<file path="src/rtl/arbitro_display.sv">
// Round-robin owner of the 4-digit 7-segment display: each owner keeps it for at least
// HOLD_CYC cycles, and its 16-bit word is registered onto the four nibble outputs.
module arbitro_display #(
   parameter int          N_REQ     = 3,
   parameter int          HOLD_CYC  = 50000000,
   parameter logic [15:0] IDLE_DATA = 16'h0000
) (
   input  logic               i_Clk,
   input  logic               i_Rst,
   input  logic [N_REQ-1:0]   i_Req,
   input  logic [16*N_REQ-1:0] i_Datos,
   output logic [N_REQ-1:0]   o_Gnt,
   output logic [1:0]         o_Dueno,
   output logic               o_Activo,
   output logic [3:0]         o_Datos1,
   output logic [3:0]         o_Datos2,
   output logic [3:0]         o_Datos3,
   output logic [3:0]         o_Datos4
);

   localparam int CNT_W = $clog2(HOLD_CYC + 1);
   localparam logic [CNT_W-1:0] RELOAD = CNT_W'(HOLD_CYC - 1);

   typedef enum logic {IDLE, MUESTRA} state_t;

   state_t             state;
   logic [N_REQ-1:0]   gnt;
   logic [1:0]         dueno;
   logic [1:0]         ptr;
   logic               activo;
   logic [15:0]        datos;
   logic [CNT_W-1:0]   cnt;
   logic [3:0]         req4;
   logic [2:0]         arb_idle;
   logic [2:0]         arb_exp;

   function automatic logic [1:0] next_idx(input logic [1:0] i);
      return (int'(i) + 1 >= N_REQ) ? 2'd0 : i + 2'd1;
   endfunction

   // Returns {found, index}; the scan starts at 'start' and wraps modulo N_REQ.
   function automatic logic [2:0] arb(input logic [3:0] req, input logic [1:0] start);
      logic [1:0] idx;
      logic       found;
      logic [1:0] win;
      idx   = start;
      found = 1'b0;
      win   = 2'd0;
      for (int k = 0; k < N_REQ; k++) begin
         if (!found && req[idx]) begin
            found = 1'b1;
            win   = idx;
         end
         idx = next_idx(idx);
      end
      return {found, win};
   endfunction

   function automatic logic [N_REQ-1:0] onehot(input logic [1:0] i);
      logic [3:0] t;
      t = 4'b0001 << i;
      return t[N_REQ-1:0];
   endfunction

   function automatic logic [15:0] slice(input logic [16*N_REQ-1:0] d, input logic [1:0] i);
      return d[16*int'(i) +: 16];
   endfunction

   always_comb begin
      req4     = 4'(i_Req);
      arb_idle = arb(req4, ptr);
      arb_exp  = arb(req4, next_idx(dueno));
   end

   always_ff @(posedge i_Clk or posedge i_Rst) begin
      if (i_Rst) begin
         state  <= IDLE;
         gnt    <= '0;
         dueno  <= 2'd0;
         ptr    <= 2'd0;
         activo <= 1'b0;
         datos  <= IDLE_DATA;
         cnt    <= '0;
      end else begin
         case (state)
            IDLE: begin
               if (arb_idle[2]) begin
                  state  <= MUESTRA;
                  gnt    <= onehot(arb_idle[1:0]);
                  dueno  <= arb_idle[1:0];
                  activo <= 1'b1;
                  datos  <= slice(i_Datos, arb_idle[1:0]);
                  cnt    <= RELOAD;
               end
            end
            MUESTRA: begin
               if (cnt != '0) begin
                  cnt <= cnt - 1'b1;
                  // Once the owner lets go, the grant stays off until expiry; the word freezes.
                  if (!req4[dueno])
                     gnt <= '0;
                  else if (|gnt)
                     datos <= slice(i_Datos, dueno);
               end else if (!arb_exp[2]) begin
                  state  <= IDLE;
                  gnt    <= '0;
                  activo <= 1'b0;
                  datos  <= IDLE_DATA;
                  ptr    <= next_idx(dueno);
               end else begin
                  cnt   <= RELOAD;
                  gnt   <= onehot(arb_exp[1:0]);
                  dueno <= arb_exp[1:0];
                  datos <= slice(i_Datos, arb_exp[1:0]);
                  if (arb_exp[1:0] != dueno)
                     ptr <= next_idx(arb_exp[1:0]);
               end
            end
            default: state <= IDLE;
         endcase
      end
   end

   assign o_Gnt    = gnt;
   assign o_Dueno  = dueno;
   assign o_Activo = activo;
   assign o_Datos1 = datos[3:0];
   assign o_Datos2 = datos[7:4];
   assign o_Datos3 = datos[11:8];
   assign o_Datos4 = datos[15:12];

endmodule

</file>
<file path="config.mk">
export PLATFORM = asap7
export DESIGN_NAME = arbitro_display
export DESIGN_NICKNAME = d
export VERILOG_FILES = /design/src/rtl/arbitro_display.sv
export SDC_FILE = /design/constraint.sdc
export NUM_CORES = 1
export LEC_CHECK = 0
export BUFFER_PORTS_ARGS = -buffer_cell BUFx3_ASAP7_75t_R
export CAP_MARGIN = 0
export CORE_MARGIN = 1
export CORE_UTILIZATION = 59
export CORNER = TC
export DETAILED_ROUTE_END_ITERATION = 10
export HOLD_SLACK_MARGIN = 12.0
export PLACE_DENSITY = 0.83
export SYNTH_ARGS = -nofsm -noshare
export SYNTH_HDL_FRONTEND = slang
export SYNTH_SLANG_ARGS = --single-unit
</file>
<file path="constraint.sdc">
# times in ps, capacitances in fF
create_clock -name i_Clk -period 352 [get_ports i_Clk]
set_clock_uncertainty 10 [all_clocks]
set_input_delay 70.4 -clock i_Clk [delete_from_list [all_inputs] [get_ports i_Clk]]
set_output_delay 70.4 -clock i_Clk [all_outputs]
set_load 10 [all_outputs]
</file>
Yosys cells after proc, flatten, opt, wreduce, memory -nomap -nowiden. Index checks and enable logic that the tools add are counted.

Logic and storage cells: 127. Input port bits: 53. Output and inout bits: 22. Flip-flop bits (word level): 51.

Add/subtract/negate cells: 13. Reduce and logical (&&, ||, !) cells: 16. Bitwise operators: 2. Order comparisons: 13. Muxes and demuxes: 61. Shifts and indexed selects: 5. Equal/unequal tests: 10.

Operators by type and width (number): $shiftx A48 B7 Y16 (3); $mux W16 (5); $mux W26 (3); $pmux W26 S2 (1); $mux W2 (17); $pmux W16 S2 (1); $reduce_bool A26 Y1 (1); $sub A26 B1 Y26 const B (1); $lt A2 B3 Y1 const B (7); $mux W1 (19); $add A2 B1 Y3 const B (6); $ge A3 B2 Y1 const B (6); $bmux W1 S2 (7); $add A2 B1 Y2 const B (6); $mux W3 (4); $reduce_and A3 Y1 (4); $ne A2 B2 Y1 const B (3); $ne A3 B2 Y1 const B (2); $pmux W3 S2 (1); $shl A1 B2 Y3 const A (2); $logic_and A1 B1 Y1 (4); $logic_not A1 Y1 (4); $ne A2 B1 Y1 const B (2); $pmux W1 S2 (2); 7 further kinds (9).

Depth between registers and ports, before layout. Gate-level depths: netlist of run 1.

Depth in word-level cells: 18. Mapped depth: 9.

Worst setup path before layout of run 1. OpenSTA, ideal clock, no wires.

Kind: register to register. Start: register cnt[16]. End: register datos[0]. Buffers on the path: 2. Period minus slack after synthesis: 338.5 ps. Required time: 323.2 ps. Arrival time: 309.8 ps. Slack: 13.5 ps. Library setup time: 18.8 ps. Cell stages (with the launch flop): 9. Cells stage by stage: DFFASRHQNx1 AND4x2 NAND3x1 OR4x1 OA211x2 BUFx6f BUFx4f NAND2x1 OA21x2.

Longest elaborated chain between the ends: 3. Elaborated cells between the ends (all ways): 6. Those cells by class: eq/ne: 2; mux: 2; reduce/logical: 2.

RTL lines: start, declared (RTL line 32) `logic [CNT_W-1:0] cnt;`; start signal, assigned (RTL line 98) `cnt <= cnt - 1'b1;`; $reduce_bool A26 Y1 (*) (RTL line 97) `if (cnt != '0) begin`; $ne A3 B2 Y1 (no line) / $mux W16 (equally long branches); $reduce_and A3 Y1 (no line) / $pmux W16 S2 (equally long branches); end signal, assigned (RTL line 92) `datos <= slice(i_Datos, arb_idle[1:0]);`; end signal, assigned (RTL line 103) `datos <= slice(i_Datos, dueno);`; end signal, assigned (RTL line 114) `datos <= slice(i_Datos, arb_exp[1:0]);`; end, declared (RTL line 31) `logic [15:0] datos;`.

Every way passes the cells marked *; elsewhere a longest branch is shown, timed or not. A chain may end at the register's enable or synchronous reset.

Worst setup path in the final report of run 1.
Start: register cnt[19]. End: register datos[13].

The elaborated chain is that of the path after synthesis.

==> out/qor.txt, run 1 <==
dpl hpwl - 1.17 mm
Setup CP Type - reg -> reg
Most used DFF post-synth - DFFASRHQNx1
DR pass1 iterations - 4
post-synthesis sequential area ratio - 29.2%
Synth top area share - 29.2%
Period minus WS final - 343 ps
Syn Area/Cell - 0.124 sq um
# port buffers - 74
max frequency - 2920 MHz
final net count - 724
worst vdd ir - 2890 uV
Seq cells post-synth - 51
post-synthesis instance area - 66.1 sq um
Clk pin slew, worst setup/hold paths - 56 ps
H-Tree Depth - 2
Yosys warning count - 1
r2r setup slk - 9 ps
Leak Pwr - 67.2 nW
commonest non-fill, non-tap cell in the layout - BUFx3
initial drt markers - 191
Async SR Flop Fraction - 100%
Core ar. - 108 sq um
buffers plus inverters on the worst setup path - 1
CTS sink count - 51
share of layout cells above drive strength 1 - 39.3%
Synth Instances - 533
final hold vios - 0
largest net degree at the start of global routing - 52
Placer Congestion - 0.614
DRC Markers - 0
Die Width - 12.6 um
routed vias/inst - 7.76
Synth area leaders - DFFASRHQNx1, AO21x1, AND2x2
worst path cell trace - AND4x2, NAND3x1, OR4x1, OA211x2, BUFx4f, NAND2x1, OA21x2
crit-path max FO - 12
drt total wl - 1.59 mm
final cycle utilization of the critical path - 97.4%
Req. time, crit path - 390 ps
total CTS buffers - 5
Worst slew margin - 28.0%
Slew Viols, Final - 0
vias in the first global route - 5,302
root buf cell - BUFx2
GRT overflow - 0
CP Capture Type - flop
Largest delay share family, worst path - simple AND/OR/NAND/NOR gates
Clock Path Buffers - 2
status - finished clean
Max-Cap Viols - 0
Clk pwr share - 19.1%
internal power - 0.000258 W
CTS tree - done
startpoint types - flop
PnR worst setup slack - 9.28 ps
Worst Hold Class - in -> async
num rows - 38
crit path DAT - 381 ps
Clock Latency Late Sink - 64 ps
Layout Area Growth over Synthesis - 19.2%
Crit path largest cell delay - 71 ps
first-pass GRT wire length - 2.52 mm
commonest non-fill, non-tap cells in the layout - BUFx3, AO21x1, DFFASRHQNx1, TIEHIx1, AND2x2
setup TNS - 0 ps
io pins - 75
final hold slack - 35.4 ps
power per cell area - 5730 nW/um^2
Routed WL per cell - 2.13 um
die height - 12.6 um
Gate power share - 45.6%
final setup violation count - 0
Sw Share - 42.9%
Tot GR Track Use - 11.8%
sequential power share - 35.3%
Initial Utilization - 61.2%
RSZ-0062 raised after global routing - yes
via count - 5,808
Least-Margin Pin Slew - 230 ps
net switching power figure - 0.000194 W
Final ANT Viol Nets - 0
Netlist cell types - 40
post-synth top area cell - DFFASRHQNx1
DIE AREA - 158 sq um
pre-CTS setup slack - 9.60 ps
critical path's slowest cell - DFFASRHQNx1
Antenna Cells - 0
## cell usage after synthesis, types with 3 or more instances
master and count:
AOI21x1 14, NAND2x1 36, BUFx6f 4, NOR2x1 8, BUFx3 3, BUFx2 30, OA211x2 18, XOR2x2 3
AO22x1 26, AO21x1 82, OAI21x1 4, OA22x2 4, OR2x2 9, OA21x2 36, OR3x1 9, AND4x1 12
AND3x1 27, AO221x1 17, INVx1 43, DFFASRHQNx1 51, AND5x1 3, AOI22x1 6, AND2x2 51, XNOR2x2 5
AO32x1 13
## stage by stage
stage / instance area, sq um / cells / power, W / utilization (%)
after CTS: 78.5 / 746 / 0.000452 / 72.7
after detailed placement: 77.5 / 737 / 0.000369 / 71.8
after floorplan: 68.3 / 583 / 0.000318 / -
final: 78.8 / 748 / 0.000452 / 73.0
after global placement: 77.5 / 737 / 0.000367 / 71.8
after global routing: 78.8 / 748 / 0.000465 / 73.0
## sequential cells by signal (all words and copies together), names as in the netlist
| register | count |
|---|---|
| datos | 16 |
| ptr | 2 |
| state | 1 |
| o_Dueno | 2 |
| o_Activo | 1 |
| o_Gnt | 3 |
| cnt | 26 |
## routing by layer
layer	track usage, %	wire, um	vias up
M4	2.17	211	54
M7	0	0	-
M1	-	-	2164
M5	2.95	50	0
M2	28.5	562	3072
M3	23.9	768	518
M6	0	0	0
## area by class of cell
class | instances | area, sq um
sequential | 51 | 19.3
clock inverter | 3 | 0.554
clock buffer | 5 | 0.365
tie | 51 | 2.23
tap | 76 | 2.22
inverter | 44 | 2.00
timing repair buffer | 121 | 10.8
multi-input combinational | 397 | 41.3
fill | 612 | 29.2
## path summary, 6_finish.rpt
check | from | to | depth (start not counted)
max in group asynchronous | i_Rst | o_Gnt[0] | 2
hold / removal | i_Rst | datos[5] | 2
min in group i_Clk | i_Datos[24] | datos[8] | 4
hold reg to reg | cnt[6] | cnt[6] | 1
setup / recovery | cnt[19] | datos[13] | 7
setup reg to reg | cnt[19] | datos[13] | 7
## logic make-up after synthesis
group | synth area share, %
buffers and inverters | 8.33
AO/OA/AOI/OAI | 37.0
flip-flops | 29.2
other | 0.0661
XOR/XNOR | 1.94
AND/OR/NAND/NOR | 23.5
## power groups by stage
stage	Clock (W)	Sequential, W	Combinational (W)
3_5_place_dp	0	0.000164	0.000204
3_3_place_gp	0	0.000164	0.000203
2_1_floorplan	0	0.000163	0.000155
5_1_grt	0.0000924	0.000160	0.000212
6_report	0.0000864	0.000159	0.000206
4_1_cts	0.0000882	0.000159	0.000205
## worst register-to-register path, stage by stage, from the launching register on
cell         delay [ps]
DFFASRHQNx1          71
AND4x2               51
NAND3x1              24
OR4x1                44
OA211x2              52
BUFx4f               35
NAND2x1              17
OA21x2               24
## repair_timing
| item | CTS | global route |
|---|---|---|
| resized for setup | 0 | 2 |
| setup buffers | 1 | 2 |
| pin swaps | 0 | 1 |
| hold buffers | 0 | 0 |
| gates cloned | 0 | 0 |
| endpoints found under the setup margin | 1 | 9 |
(Power assumes the default switching activity.)
==> run 2, diff against run 1 <==
REMOVE_ABC_BUFFERS = 1   (was not set)
==> run 2 against run 1 <==
Critical path type unchanged. Routed wire length is 4.1% higher. Critical path depth stayed put. Clock power increased by 1%. First-iteration DRC count is 35% higher. Utilization grew 0.36 points. Final cell count grew 0.94%. Flip-flop and latch count unchanged. Sequential share of layout area decreased by 0.12 points.
==> out/qor.txt, run 2 (synthesis results as in run 1) <==
status - finished clean
GRT overflow - 0
max frequency - 2950 MHz
Final ANT Viol Nets - 0
Least-Margin Pin Slew - 241 ps
Worst slew margin - 24.6%
max reg flops - 26
Worst Hold Class - in -> async
DIE AREA - 158 sq um
Req. time, crit path - 389 ps
final cycle utilization of the critical path - 96.3%
io pins - 75
RSZ-0062 raised after global routing - no
register area - 19.3 sq um
fill count - 597
Die Width - 12.6 um
startpoint types - flop
Layout Area Growth over Synthesis - 19.8%
H-Tree Depth - 2
commonest non-fill, non-tap cells in the layout - BUFx3, AO21x1, DFFASRHQNx1, TIEHIx1, AND2x2
critical path's slowest cell - DFFASRHQNx1
Leak Pwr - 68.6 nW
die height - 12.6 um
buffers plus inverters on the worst setup path - 1
crit path launch - cnt[6]
final net count - 731
Reg2Reg Depth - 7
# port buffers - 74
Slew Viols, Final - 0
DRC Markers - 0
final hold slack - 34.5 ps
final non-filler cell total - 755
crit path DAT - 376 ps
CTS tree - done
DR pass1 iterations - 4
initial drt markers - 257
Setup CP Type - reg -> reg
Crit path largest cell delay - 77 ps
Period minus WS final - 339 ps
Placer Congestion - 0.569
Antenna Cells - 0
routed vias/inst - 7.83
Clk pin slew, worst setup/hold paths - 59 ps
crit-path max FO - 15
Most flops, register - cnt
Routed WL per cell - 2.20 um
Multi-input gate area - 41.3 sq um
Placed Instances - 740
hold buffers post-CTS - 0
Clock Path Buffers - 2
worst vdd ir - 4080 uV
Tot GR Track Use - 12.2%
total CTS buffers - 5
r2r setup slk - 13 ps
power per cell area - 5740 nW/um^2
Largest delay share family, worst path - simple AND/OR/NAND/NOR gates
share of layout cells above drive strength 1 - 39.9%
critical path depth in cells - 7
Initial Utilization - 61.2%
CTS sink count - 51
final setup violation count - 0
PnR worst setup slack - 13.2 ps
worst reg2reg startpoint - cnt[6]
worst path cell trace - AND3x1, NAND2x2, OR4x1, OA211x2, BUFx6f, NAND2x1, OA21x2
vias in the first global route - 5,364
Core ar. - 108 sq um
CP Capture Type - flop
total power - 0.000454 W
drt total wl - 1.66 mm
first-pass GRT wire length - 2.59 mm
final hold vios - 0
dpl hpwl - 1.19 mm
worst reg2reg path endpoint - datos[1]
Final Util - 73.3%
pre-CTS setup slack - 8.63 ps
Max-Cap Viols - 0
commonest non-fill, non-tap cell in the layout - BUFx3
Clock Latency Late Sink - 66 ps
root buf cell - BUFx2
via count - 5,913
largest net degree at the start of global routing - 52
num rows - 38
==> run 2: what timing repair did <==
action                                  4_1_cts  5_1_grt
endpoints found under the setup margin        0       19
resized for setup                             0        2
setup buffers                                 0        7
==> run 2: stage by stage <==
stage	TNS [ps]	cell area [sq um]
6_report	0	79.2
3_3_place_gp	0	77.8
4_1_cts	0	78.5
5_1_grt	0	79.2
3_5_place_dp	0	77.8
2_1_floorplan	-1784	64.8
==> run 2: worst max path at each step <==
stage,endpoint,slack (ps)
2_1_floorplan,datos[8],-106
3_3_place_gp,cnt[1],13
3_5_place_dp,cnt[4],9
4_1_cts,datos[1],3
5_1_grt,datos[8],6
6_report,datos[1],13
==> run 2: area by class of cell <==
type                            instances  share of cell area [%]
Tie cell                               51                    2.82
Multi-Input combinational cell        397                    52.1
Clock inverter                          3                   0.423
Clock buffer                            5                   0.460
Inverter                               44                    2.52
Tap cell                               76                    2.80
Timing Repair Buffer                  128                    14.5
Sequential cell                        51                    24.4
==> run 2: layer usage <==
layer	vias up	wire, um	GRT usage [%]	share of wire [%]
M7	-	0	0	0
M6	0	0	0	0
M5	0	62	3.36	3.7
M4	75	239	2.98	14
M3	566	810	24.6	49
M2	3094	546	28.8	33
M1	2178	-	-	-
==> run 2: report_power, final <==
group,leakage (nW),internal [W],switching [W]
Clock,0.776,0.0000210,0.0000665
Combinational,58.9,0.0000899,0.000118
Sequential,8.90,0.000148,0.0000114
==> run 3, diff against run 2 <==
GPL_TIMING_DRIVEN = 0   (was not set)
==> run 3 against run 2 <==
Non-clock buffer count decreased by 14. Routed wire length increased by 3.4%. Critical path type unchanged. Register-to-register slack got worse by 11 ps.
==> out/qor.txt, run 3 (synthesis results as in run 1) <==
status - finished clean
# port buffers - 74
final cycle utilization of the critical path - 99.5%
total power - 0.000456 W
r2r setup slk - 2 ps
Least-Margin Pin Slew - 142 ps
CTS tree - done
share of layout cells above drive strength 1 - 39.4%
final hold vios - 0
DIE AREA - 158 sq um
commonest non-fill, non-tap cell in the layout - BUFx3
initial drt markers - 188
crit-path max FO - 13
fill count - 568
net switching power figure - 0.000197 W
Final ANT Viol Nets - 0
Routed WL per cell - 2.31 um
Req. time, crit path - 391 ps
Clock Latency Late Sink - 66 ps
H-Tree Depth - 2
die height - 12.6 um
vias in the first global route - 5,405
Layout Area Growth over Synthesis - 19.3%
Setup CP Type - reg -> reg
total CTS buffers - 5
Worst Hold Class - in -> async
final net count - 719
Slew Viols, Final - 0
max reg flops - 26
root buf cell - BUFx2
GRT overflow - 0
Gate power share - 45.9%
DRC Markers - 0
Placer Congestion - 0.548
Die Width - 12.6 um
max frequency - 2860 MHz
Core ar. - 108 sq um
via count - 5,892
routed vias/inst - 7.93
Clk pin slew, worst setup/hold paths - 59 ps
first-pass GRT wire length - 2.67 mm
Sw Share - 43.2%
DR pass1 iterations - 4
power per cell area - 5780 nW/um^2
drt total wl - 1.72 mm
worst vdd ir - 4250 uV
num rows - 38
Tot GR Track Use - 12.7%
Period minus WS final - 350 ps
setup TNS - 0 ps
largest net degree at the start of global routing - 30
CTS sink count - 51
Most flops, register - cnt
final setup violation count - 0
crit path DAT - 390 ps
Clk pwr share - 19.4%
Leak Pwr - 67.5 nW
commonest non-fill, non-tap cells in the layout - BUFx3, AO21x1, AND2x2, DFFASRHQNx1, TIEHIx1
io pins - 75
RSZ-0062 raised after global routing - yes
Antenna Cells - 0
sequential power share - 34.8%
final hold slack - 24.2 ps
CP Capture Type - flop
final non-filler cell total - 743
Initial Utilization - 61.2%
Placed Instances - 694
Worst slew margin - 55.5%
Max-Cap Viols - 0
dpl hpwl - 1.05 mm
internal power - 0.000259 W
startpoint types - flop
Clock Path Buffers - 2
## run 3: area by class of cell
type / count / area (sq um) / share of cell area, %
timing repair buffer: 114 / 10.6 / 13.5
clock buffer: 5 / 0.365 / 0.462
inverter: 44 / 2.01 / 2.55
sequential: 51 / 19.3 / 24.5
clock inverter: 3 / 0.554 / 0.702
tie: 51 / 2.23 / 2.83
multi-input combinational: 399 / 41.6 / 52.7
tap: 76 / 2.22 / 2.81
## run 3: worst paths after layout
kind	startpoint	endpoint	depth (start not counted)
max reg2reg	cnt[8]	cnt[7]	7
min	i_Rst	datos[8]	3
max in group asynchronous	i_Rst	datos[11]	4
max	cnt[8]	cnt[7]	7
min in group i_Clk	i_Datos[24]	datos[8]	4
min reg2reg	cnt[25]	cnt[25]	1
## run 3: what timing repair did
item	CTS	global route
pin swaps	6	1
gates resized for setup	4	1
hold endpoints to repair	22	0
gates cloned	2	0
setup buffers	26	12
endpoints found under the setup margin	47	4
hold buffers	1	0
## run 3: per-stage QoR
| stage | area (sq um) | util [%] | worst slack, ps |
|---|---|---|---|
| after detailed placement | 73.8 | 68.3 | -149 |
| after global placement | 73.5 | 68.0 | -152 |
| after floorplan | 64.8 | - | -106 |
| after global routing | 78.9 | 73.0 | -8.33 |
| final | 78.9 | 73.0 | 1.74 |
| after CTS | 77.8 | 72.0 | -0.234 |
## run 3: worst max-delay path, cell delays in order, from the launching register on
cell         delay, ps
DFFASRHQNx1         74
AND4x2              49
NAND2x1             24
OR5x2               72
NAND2x2             22
BUFx3               34
OA21x2              30
AO21x1              15
## run 3: layer usage
metal / vias to the layer above / global-route usage (%) / share of wire [%] / wire [um]
M7: - / 0 / 0 / 0
M6: 2 / 0 / 0 / 0
M5: 2 / 2.85 / 2.9 / 50
M4: 63 / 3.01 / 16 / 278
M3: 586 / 26.3 / 50 / 859
M2: 3080 / 29.8 / 31 / 527
M1: 2159 / - / - / -
## run 3: power by group through the flow
stage / registers [W] / logic (W) / clock network (W)
global route: 0.000160 / 0.000215 / 0.0000923
detailed placement: 0.000164 / 0.000200 / 0
finish: 0.000158 / 0.000209 / 0.0000883
global placement: 0.000165 / 0.000197 / 0
floorplan: 0.000163 / 0.000146 / 0
CTS: 0.000158 / 0.000206 / 0.0000877
